**src/rtl/mux_arb_pkg.sv**
```systemverilog
// mux_arb_pkg: shared defaults and state encoding for the round-robin mux arbiter
package mux_arb_pkg;
  localparam int N_REQ_DEF = 16;
  localparam int SEL_W_DEF = 4;
  localparam int HOLD_MAX_DEF = 4;
  typedef enum logic {IDLE, BUSY} state_t;
endpackage

```
**src/rtl/rr_pick.sv**
```systemverilog
// rr_pick: finds the first set request at or above ptr, wrapping modulo N_REQ
module rr_pick #(
  parameter int N_REQ = 16,
  parameter int SEL_W = 4
) (
  input  logic [N_REQ-1:0] req,
  input  logic [SEL_W-1:0] ptr,
  output logic             found,
  output logic [SEL_W-1:0] idx
);
  logic [N_REQ-1:0] rot;
  logic [SEL_W-1:0] off;
  always_comb begin
    rot = N_REQ'({req, req} >> ptr);
    found = |rot;
    off = '0;
    for (int k = N_REQ - 1; k >= 0; k--) if (rot[k]) off = SEL_W'(k);
    idx = ptr + off;
  end
endmodule

```
**src/rtl/mux16_rr_arbiter.sv**
```systemverilog
// mux16_rr_arbiter: round-robin arbiter granting one requester a burst of up to HOLD_MAX beats
module mux16_rr_arbiter
  import mux_arb_pkg::*;
#(
  parameter int N_REQ = N_REQ_DEF,
  parameter int SEL_W = SEL_W_DEF,
  parameter int HOLD_MAX = HOLD_MAX_DEF
) (
  input  logic             clk,
  input  logic             rst_n,
  input  logic [N_REQ-1:0] req,
  input  logic [N_REQ-1:0] in,
  input  logic             out_ready,
  output logic [N_REQ-1:0] gnt,
  output logic [SEL_W-1:0] sel,
  output logic             out_valid,
  output logic             out_data
);
  state_t state_q, state_d;
  logic [N_REQ-1:0] gnt_q, gnt_d;
  logic [SEL_W-1:0] sel_q, sel_d, ptr_q, ptr_d, idx;
  logic [3:0] cnt_q, cnt_d;
  logic found, xfer;

  rr_pick #(.N_REQ(N_REQ), .SEL_W(SEL_W)) u_pick (
    .req(req), .ptr(ptr_q), .found(found), .idx(idx)
  );

  assign gnt = gnt_q;
  assign sel = sel_q;
  assign out_valid = (state_q == BUSY) && req[sel_q];
  assign out_data = in[sel_q];
  assign xfer = out_valid && out_ready;

  // A dropped request ends the burst without a beat; the last allowed beat ends it with one.
  always_comb begin
    state_d = state_q;
    gnt_d = gnt_q;
    sel_d = sel_q;
    ptr_d = ptr_q;
    cnt_d = cnt_q;
    if (state_q == IDLE) begin
      if (found) begin
        state_d = BUSY;
        gnt_d = N_REQ'(1) << idx;
        sel_d = idx;
        cnt_d = '0;
      end
    end else if (!req[sel_q] || (xfer && cnt_q == 4'(HOLD_MAX - 1))) begin
      state_d = IDLE;
      gnt_d = '0;
      ptr_d = sel_q + SEL_W'(1);
    end else if (xfer) begin
      cnt_d = cnt_q + 4'd1;
    end
  end

  always_ff @(posedge clk or negedge rst_n) begin
    if (!rst_n) begin
      state_q <= IDLE;
      gnt_q <= '0;
      sel_q <= '0;
      ptr_q <= '0;
      cnt_q <= '0;
    end else begin
      state_q <= state_d;
      gnt_q <= gnt_d;
      sel_q <= sel_d;
      ptr_q <= ptr_d;
      cnt_q <= cnt_d;
    end
  end
endmodule

```
**config.mk**
```make
export PLATFORM = asap7
export DESIGN_NAME = mux16_rr_arbiter
export DESIGN_NICKNAME = d
export VERILOG_FILES = /design/src/rtl/mux_arb_pkg.sv /design/src/rtl/rr_pick.sv /design/src/rtl/mux16_rr_arbiter.sv
export SDC_FILE = /design/constraint.sdc
export NUM_CORES = 1
export LEC_CHECK = 0
export BUFFER_PORTS_ARGS = -buffer_cell BUFx4_ASAP7_75t_R
export CORE_ASPECT_RATIO = 0.9
export CORE_MARGIN = 1
export CORE_UTILIZATION = 35
export CORNER = BC
export DETAILED_ROUTE_END_ITERATION = 6
export REMOVE_ABC_BUFFERS = 1
export SETUP_SLACK_MARGIN = 10.0
export SLEW_MARGIN = 10
export SYNTH_ARGS = -nofsm -noshare
export SYNTH_HDL_FRONTEND = slang
export SYNTH_SLANG_ARGS = --single-unit
```
**constraint.sdc**
```tcl
# times in ps, capacitances in fF
create_clock -name clk -period 580 [get_ports clk]
set_clock_uncertainty 15 [all_clocks]
set_input_delay 87 -clock clk [delete_from_list [all_inputs] [get_ports clk]]
set_output_delay 87 -clock clk [all_outputs]
set_load 2 [all_outputs]
```
==> results of run 1 <==
[metal layers]
metal | GRT usage, % | up-vias | routed length (um) | share of wire [%]
M7 | 0 | - | 0 | 0
M2 | 16.7 | 2202 | 435 | 40
M4 | 2.13 | 34 | 115 | 11
M5 | 1.83 | 0 | 32 | 3.0
M1 | - | 1580 | - | -
M3 | 12.3 | 227 | 496 | 46
M6 | 0 | 0 | 0 | 0
[worst max-delay path: cells and delay by family (launching register included)]
kind | cells | cell delay [ps]
compound gates | 7 | 161
buf+inv | 2 | 109
simple gates | 3 | 65
xor+xnor | 2 | 56
flops | 1 | 40
fa+ha+maj | 1 | 17
[placed cells by master (no fill, tap or decap), types with 2 or more instances in the layout]
cell,count
OA211x2_ASAP7_75t_R,32
AO211x2_ASAP7_75t_R,2
OR2x2_ASAP7_75t_R,3
XOR2x2_ASAP7_75t_R,2
BUFx12_ASAP7_75t_R,2
AOI21x1_ASAP7_75t_R,22
BUFx3_ASAP7_75t_R,4
AO221x1_ASAP7_75t_R,2
OR3x1_ASAP7_75t_R,18
AOI22x1_ASAP7_75t_R,2
DFFASRHQNx1_ASAP7_75t_R,29
NAND2x2_ASAP7_75t_R,2
AOI211x1_ASAP7_75t_R,16
XNOR2x2_ASAP7_75t_R,8
NOR2x1_ASAP7_75t_R,11
AND2x2_ASAP7_75t_R,28
OAI22x1_ASAP7_75t_R,9
AND3x1_ASAP7_75t_R,3
AO32x1_ASAP7_75t_R,8
NOR3x1_ASAP7_75t_R,8
NAND2x1_ASAP7_75t_R,31
OA21x2_ASAP7_75t_R,25
BUFx4_ASAP7_75t_R,61
AO21x1_ASAP7_75t_R,32
OAI21x1_ASAP7_75t_R,6
OR4x1_ASAP7_75t_R,19
TIEHIx1_ASAP7_75t_R,29
AO22x1_ASAP7_75t_R,5
INVx1_ASAP7_75t_R,51
[sequential cells by signal, summed over array words and instances, names as in the netlist]
signal and cells:
gnt 16, cnt_q 4, ptr_q 4, sel 4, state_q 1
[stage by stage]
stage	worst slack (ps)	std cells	utilization (%)
3_5_place_dp	89.5	553	41.0
4_1_cts	87.3	561	41.7
3_3_place_gp	92.8	553	41.0
6_report	83.0	561	41.7
5_1_grt	69.1	561	41.7
2_1_floorplan	60.7	411	-
[area by class of cell]
cell class,count,area share [%]
Multi-Input combinational cell,302,58.5
Sequential cell,29,19.0
Clock buffer,8,1.81
Tap cell,82,4.13
Inverter,51,3.86
Timing Repair Buffer,60,10.5
Tie cell,29,2.19
[final timing paths]
path	end	depth (start not counted)	slack [ps]	startpoint
max	gnt[12]	15	83	ptr_q[0]
min	gnt[15]	1	24	gnt[15]
max reg2reg	gnt[12]	15	83	ptr_q[0]
min reg2reg	gnt[15]	1	24	gnt[15]
max in group asynchronous	gnt[5]	1	495	rst_n
min in group asynchronous	cnt_q[0]	1	39	rst_n
[logic make-up after synthesis]
family,Yosys count
adder cells (fa/ha/maj),1
XOR/XNOR,11
AO/OA/AOI/OAI,164
flip-flops,29
buffers and inverters,77
other,1
AND/OR/NAND/NOR,126
==> results.txt, run 1 <==
The run finished with clean final reports. The y dimension of the die is 13.3 um. Along the worst path, the maximum fanout reaches 25. Most used flip-flop cell after synthesis: DFFASRHQNx1_ASAP7_75t_R. The initialized floorplan defines 41 standard-cell rows. For the required time of the critical path, the log shows 590 ps. The core box area was 139 um2. STA classifies the critical path startpoint as a flop. Hold repair after CTS inserted 0 buffers. Measured along the x axis, the die boundary spans 14.6 um. The antenna diode instance count is 0, and the number of design-rule violations left by the first detailed-router iteration is 140. For the area taken by multi-input logic gates, the log shows 33.9 um2. The number of failing hold endpoints at the final stage is 0. The tool flagged a number of max-cap violations equal to 0. The via count is 4043, and the complex-gate fraction of the synthesized area is 39.7%. The total CTS buffers was 5; the via count of the first global-routing pass was 3603.

Setup violations remaining at the end of the flow were counted as 0. In the final layout, flip-flops and latches occupy 11.0 um2. The synthesized netlist devotes 24.4% of its cell area to simple gates.

Data on the critical path arrives at its endpoint at 507 ps. The clock reaches the later pin of the worst-skew pair after 40 ps. The measured slew at the worst slew-check pin works out to 163 ps.

Global routing finished with a remaining overflow of 0. Final hold analysis gives a worst-case slack of 24.2 ps. Counting every instance in the synthesized netlist gives 409. The die outline area was 194 um2. Clock-pin slew was measured on the worst setup and hold paths at 15 ps.

The buffer cell driving the clock tree root was BUFx4_ASAP7_75t_R. Number of buffers on the longest clock path: 2. The number of fill cells is 722. After synthesis, the largest area contributor takes up 22.1% of total cell area.

In the routed design, unresolved DRC markers number 0. Buffers added to address setup during post-CTS repair amount to 0. TritonCTS built the clock tree.

The tightest slew margin relative to the limit came out at 48.9%. The final critical-path share of the clock period was 85.7%; the final RePlAce weighted congestion was 0.547. The dominant cell type by area after synthesis is DFFASRHQNx1_ASAP7_75t_R. After synthesis, the cell types taking the most area are DFFASRHQNx1_ASAP7_75t_R 22%, OA211x2_ASAP7_75t_R 7.5%, AO21x1_ASAP7_75t_R 5.6%. The maximum cell stage delay along the critical path was 77 ps; the relative area change from synthesis to final layout was 16.3%. The post-synth design cell area was 49.7 um2; the average footprint of a synthesized cell was 0.122 um2. For the finished layout, the period the worst path requires is 497 ps. Class of the tightest hold or removal check: flop to flop.

For this block, the routed nets add up to 1080 um of wire. The synthesized netlist devotes 0.410% of its cell area to adder and majority cells. The commonest cells after synthesis are 51 x INVx1_ASAP7_75t_R, 32 x AO21x1_ASAP7_75t_R, 32 x OA211x2_ASAP7_75t_R. The post-synthesis xor/xnor area fraction works out to 3.58%.

The post-detailed-route wirelength per cell is 1.93 um, and the pin count of the biggest net entering global routing is 51. Count of clock tree sinks: 29. Total of warnings raised by yosys: 1.

The count of nets left with antenna violations once routing finished came out at 0. The tools report the endpoint kind of the worst setup timing path as a flop. The starting density of the core came out at 35.9%. The first global-routing pass estimated 1740 um of wire. The total routing resource utilization after global routing is 6.72%, and the quantity of gates resized following cts is 0. Mean number of vias per cell: 7.21. The achievable frequency was 2010 MHz. Setup repair after global routing left no endpoint under its margin. The count of buffers added on input and output ports is 56. The dominant combinational cell family by area after synthesis is compound AO/OA/AOI/OAI gates. Walking the worst path, the cells encountered are BUFx3, INVx1, AOI211x1, AOI21x1, OA211x2, AO31x2, AOI211x1, OA31x2, OR2x2, FAx1, XNOR2x2, XNOR2x2, OR2x2, OR3x1, OAI22x1.

For this run, the post-layout net count is 514. The fraction of final layout cells with drive strength greater than 1 was 35.9%. The H-tree was split into 2 levels. During I/O placement, the number of pins put on the boundary was 57.

Once placement finished, the instance area stood at 56.8 um2. Slowest stage cell on the critical path: INVx1_ASAP7_75t_R. The total count of max-transition violations in the final report was 0; the total iterations of the first detailed-routing run was 4. Adding up every negative setup slack in the final design gives 0 ps. The post-route standard cell area excluding fillers was 57.9 um2; the total of flip-flops plus latches after synthesis was 29. Path type of the worst setup path: flop to flop.

By instance count, the leading cell after synthesis is INVx1_ASAP7_75t_R. Of all flip-flops after synthesis, the portion carrying an async set or reset was 100%. Summing the sequential cell areas from Yosys gives 22.1% of the chip area. Synthesis instantiated 38 different standard cells from the library.

The wire-length estimate of the detail-placed layout is 856 um.
Power of run 1 is left out: the tool's default activity adds up to more than one toggle a clock period on the data nets, which glitch-free logic cannot reach.
==> inputs of run 2 (changes only) <==
--- a/config.mk
+++ b/config.mk
@@ -11,6 +11,7 @@
 export CORE_UTILIZATION = 35
 export CORNER = BC
 export DETAILED_ROUTE_END_ITERATION = 6
+export MAX_ROUTING_LAYER = M5
 export REMOVE_ABC_BUFFERS = 1
 export SETUP_SLACK_MARGIN = 10.0
 export SLEW_MARGIN = 10
==> constraint.sdc (replaced) <==
# times in ps, capacitances in fF
create_clock -name clk -period 530 [get_ports clk]
set_clock_uncertainty 15 [all_clocks]
set_input_delay 79.5 -clock clk [delete_from_list [all_inputs] [get_ports clk]]
set_output_delay 79.5 -clock clk [all_outputs]
set_load 2 [all_outputs]
==> run 2 against run 1 <==
Effect of this change: routed wire length grew 1.2%; critical path depth grew 1; non-clock buffer count grew 2; maximum frequency grew 9.9%.
==> results.txt, run 2 (synthesized netlist as in run 1, its figures left out) <==
Of all nets on the critical path, the largest fanout is 24. The logs give 0 for the setup fix buffers added after clock tree synthesis and 8.83% for the total routing resource utilization after global routing. The measured slew at the worst slew-check pin was 170 ps; the quantity of gates resized following cts was 0.

Setup violations remaining at the end of the flow were counted as 0. The slowest stage of the critical path is the DFFASRHQNx1_ASAP7_75t_R cell. Leaving out fill and tap cells, the most frequent cell in the layout is BUFx4_ASAP7_75t_R. For the pin count of the biggest net entering global routing, the log shows 30. The worst setup path is launched from a flop.

On the worst path, the slowest cell contributes a delay of 68 ps. The clock period minus final worst setup slack was 452 ps. For this design the top-level I/O count stands at 57.

After layout, the worst setup slack is 77.8 ps. Using the TritonRoute via totals, the vias-per-cell ratio works out to 7.14. The run finished with clean final reports. The number of failing hold endpoints at the final stage was 0. Class of the tightest hold or removal check: flop to flop. The floorplan step defined a die boundary enclosing 194 um2. Fill cells in the final layout number 735. The tools report the antenna diode instance count as 0.

Across the run, the number of max-cap violations was 0. The total negative setup slack is 0 ps. The tools report the total count of max-transition violations in the final report as 0.

The number of flip-flops under the largest register name was 16; the total overflow reported by the global router was 0. Required time of the critical path: 541 ps. The tree is rooted in a BUFx4_ASAP7_75t_R.

Setup repair after global routing left no endpoint under its margin. The relative area change from synthesis to final layout works out to 16.5%. For the via count, the log shows 4020. The latest clock arrival within the worst-skew pair came out at 41 ps.

The run gives 463 ps as the data arrival time of the critical path. The end-of-flow core utilization was 41.8%; the count of clock tree sinks was 29. The floorplan step set the die width to 14.6 um. In the routed design, unresolved DRC markers number 0.

The core region is 139 um2. Row generation in the floorplan step produced 41 rows. The final critical-path share of the clock period is 85.3%. For the tightest slew margin relative to the limit, the log shows 46.8%. The count of nets left with antenna violations once routing finished came out at 0. The signal on the critical path passes through BUFx6f, NAND2x1, OA211x2, AOI21x1, AO21x1, OA211x2, AO31x2, AOI211x1, OA31x2, OR2x2, FAx1, XNOR2x2, XNOR2x2, OR2x2, OR3x1, OAI22x1. Derived from the worst setup path, the maximum achievable clock frequency is 2210 MHz. The run gives 35.9% as the starting density of the core.

The H-tree was split into 2 levels. For this run, the post-layout net count is 516. The fraction of final layout cells with drive strength greater than 1 is 36.2%, and the post-detailed-route wirelength per cell is 1.94 um.

After the first detailed-routing iteration, the DRC count stood at 138. TritonCTS built the clock tree. The logs give 82.3 ps for the pre-CTS setup slack and 4 for the total iterations of the first detailed-routing run.

The worst path buffer plus inverter count is 1. From bottom edge to top edge, the die measures 13.3 um. The worst setup path is of the flop to flop kind. Number of input and output port buffers inserted: 56.

The clock transition at the registers of the reported paths is 16 ps. The tools report the via count of the first global-routing pass as 3581. The wire length of the first global-routing pass was 1730 um.

The congestion estimate from routability-driven global placement came to 0.581. In this run, post-CTS hold repair placed 0 buffers. For the number of buffers on the longest clock path, the log shows 2. Leaving out fill and tap cells, the most frequent cells in the layout are 61 x BUFx4_ASAP7_75t_R, 51 x INVx1_ASAP7_75t_R, 32 x OA211x2_ASAP7_75t_R, 32 x AO21x1_ASAP7_75t_R, 31 x NAND2x1_ASAP7_75t_R. The total CTS buffers is 5, and the area after detailed placement is 57.1 um2. The finished cells cover 57.9 um2. The routed wire length came out at 1090 um.

The worst setup path is captured at a flop. The detailed placer's ending HPWL was 862 um. In this design, the largest share of critical-path delay is due to compound AO/OA/AOI/OAI gates.
[run 2: cell types whose count changed in the layout (fill, tap and decap cells not counted)]
cell                change
INVx4_ASAP7_75t_R       +1
INVx3_ASAP7_75t_R       +1
BUFx2_ASAP7_75t_R       -1
BUFx6f_ASAP7_75t_R      +2
BUFx12_ASAP7_75t_R      -2
BUFx8_ASAP7_75t_R       +1
[run 2: final cells by class]
type	instances	area [um2]	share of cell area [%]
Clock buffer	6	0.685	1.18
Clock inverter	2	0.160	0.277
Inverter	51	2.23	3.85
Multi-Input combinational cell	302	33.9	58.4
Sequential cell	29	11.0	19.0
Tap cell	82	2.39	4.13
Tie cell	29	1.27	2.19
Timing Repair Buffer	62	6.36	11.0
[run 2: worst paths after layout]
| kind | cells after the start | end | slack [ps] | start |
|---|---|---|---|---|
| max | 16 | gnt[12] | 78 | ptr_q[1] |
| min | 1 | gnt[11] | 24 | gnt[11] |
| max reg2reg | 16 | gnt[12] | 78 | ptr_q[1] |
| min reg2reg | 1 | gnt[11] | 24 | gnt[11] |
| max in group asynchronous | 1 | gnt[3] | 453 | rst_n |
| min in group asynchronous | 1 | cnt_q[0] | 31 | rst_n |
[run 2: worst register-to-register path: cells and delay by family, from the launching register on]
kind,cells,stage delay (ps)
AOI/OAI and AO/OA,8,167
xor gates and xnor gates,2,56
adders and majority gates,1,19
buffers and inverters,1,30
DFF,1,68
and+or+nand+nor,4,83
[run 2: per-stage QoR]
stage	hold slack [ps]	std cells
2_1_floorplan	22.3	411
3_3_place_gp	23.7	555
6_report	24.3	563
4_1_cts	24.3	563
3_5_place_dp	24.0	555
5_1_grt	25.6	563
[run 2: routing by layer]
metal,global-route usage (%),routed length [um],part of all wire [%]
M7,-,0,0
M6,-,0,0
M5,1.19,20,1.8
M4,1.48,76,7.0
M3,12.8,516,47
M2,17.5,479,44
Power of run 2 is left out for the same reason.
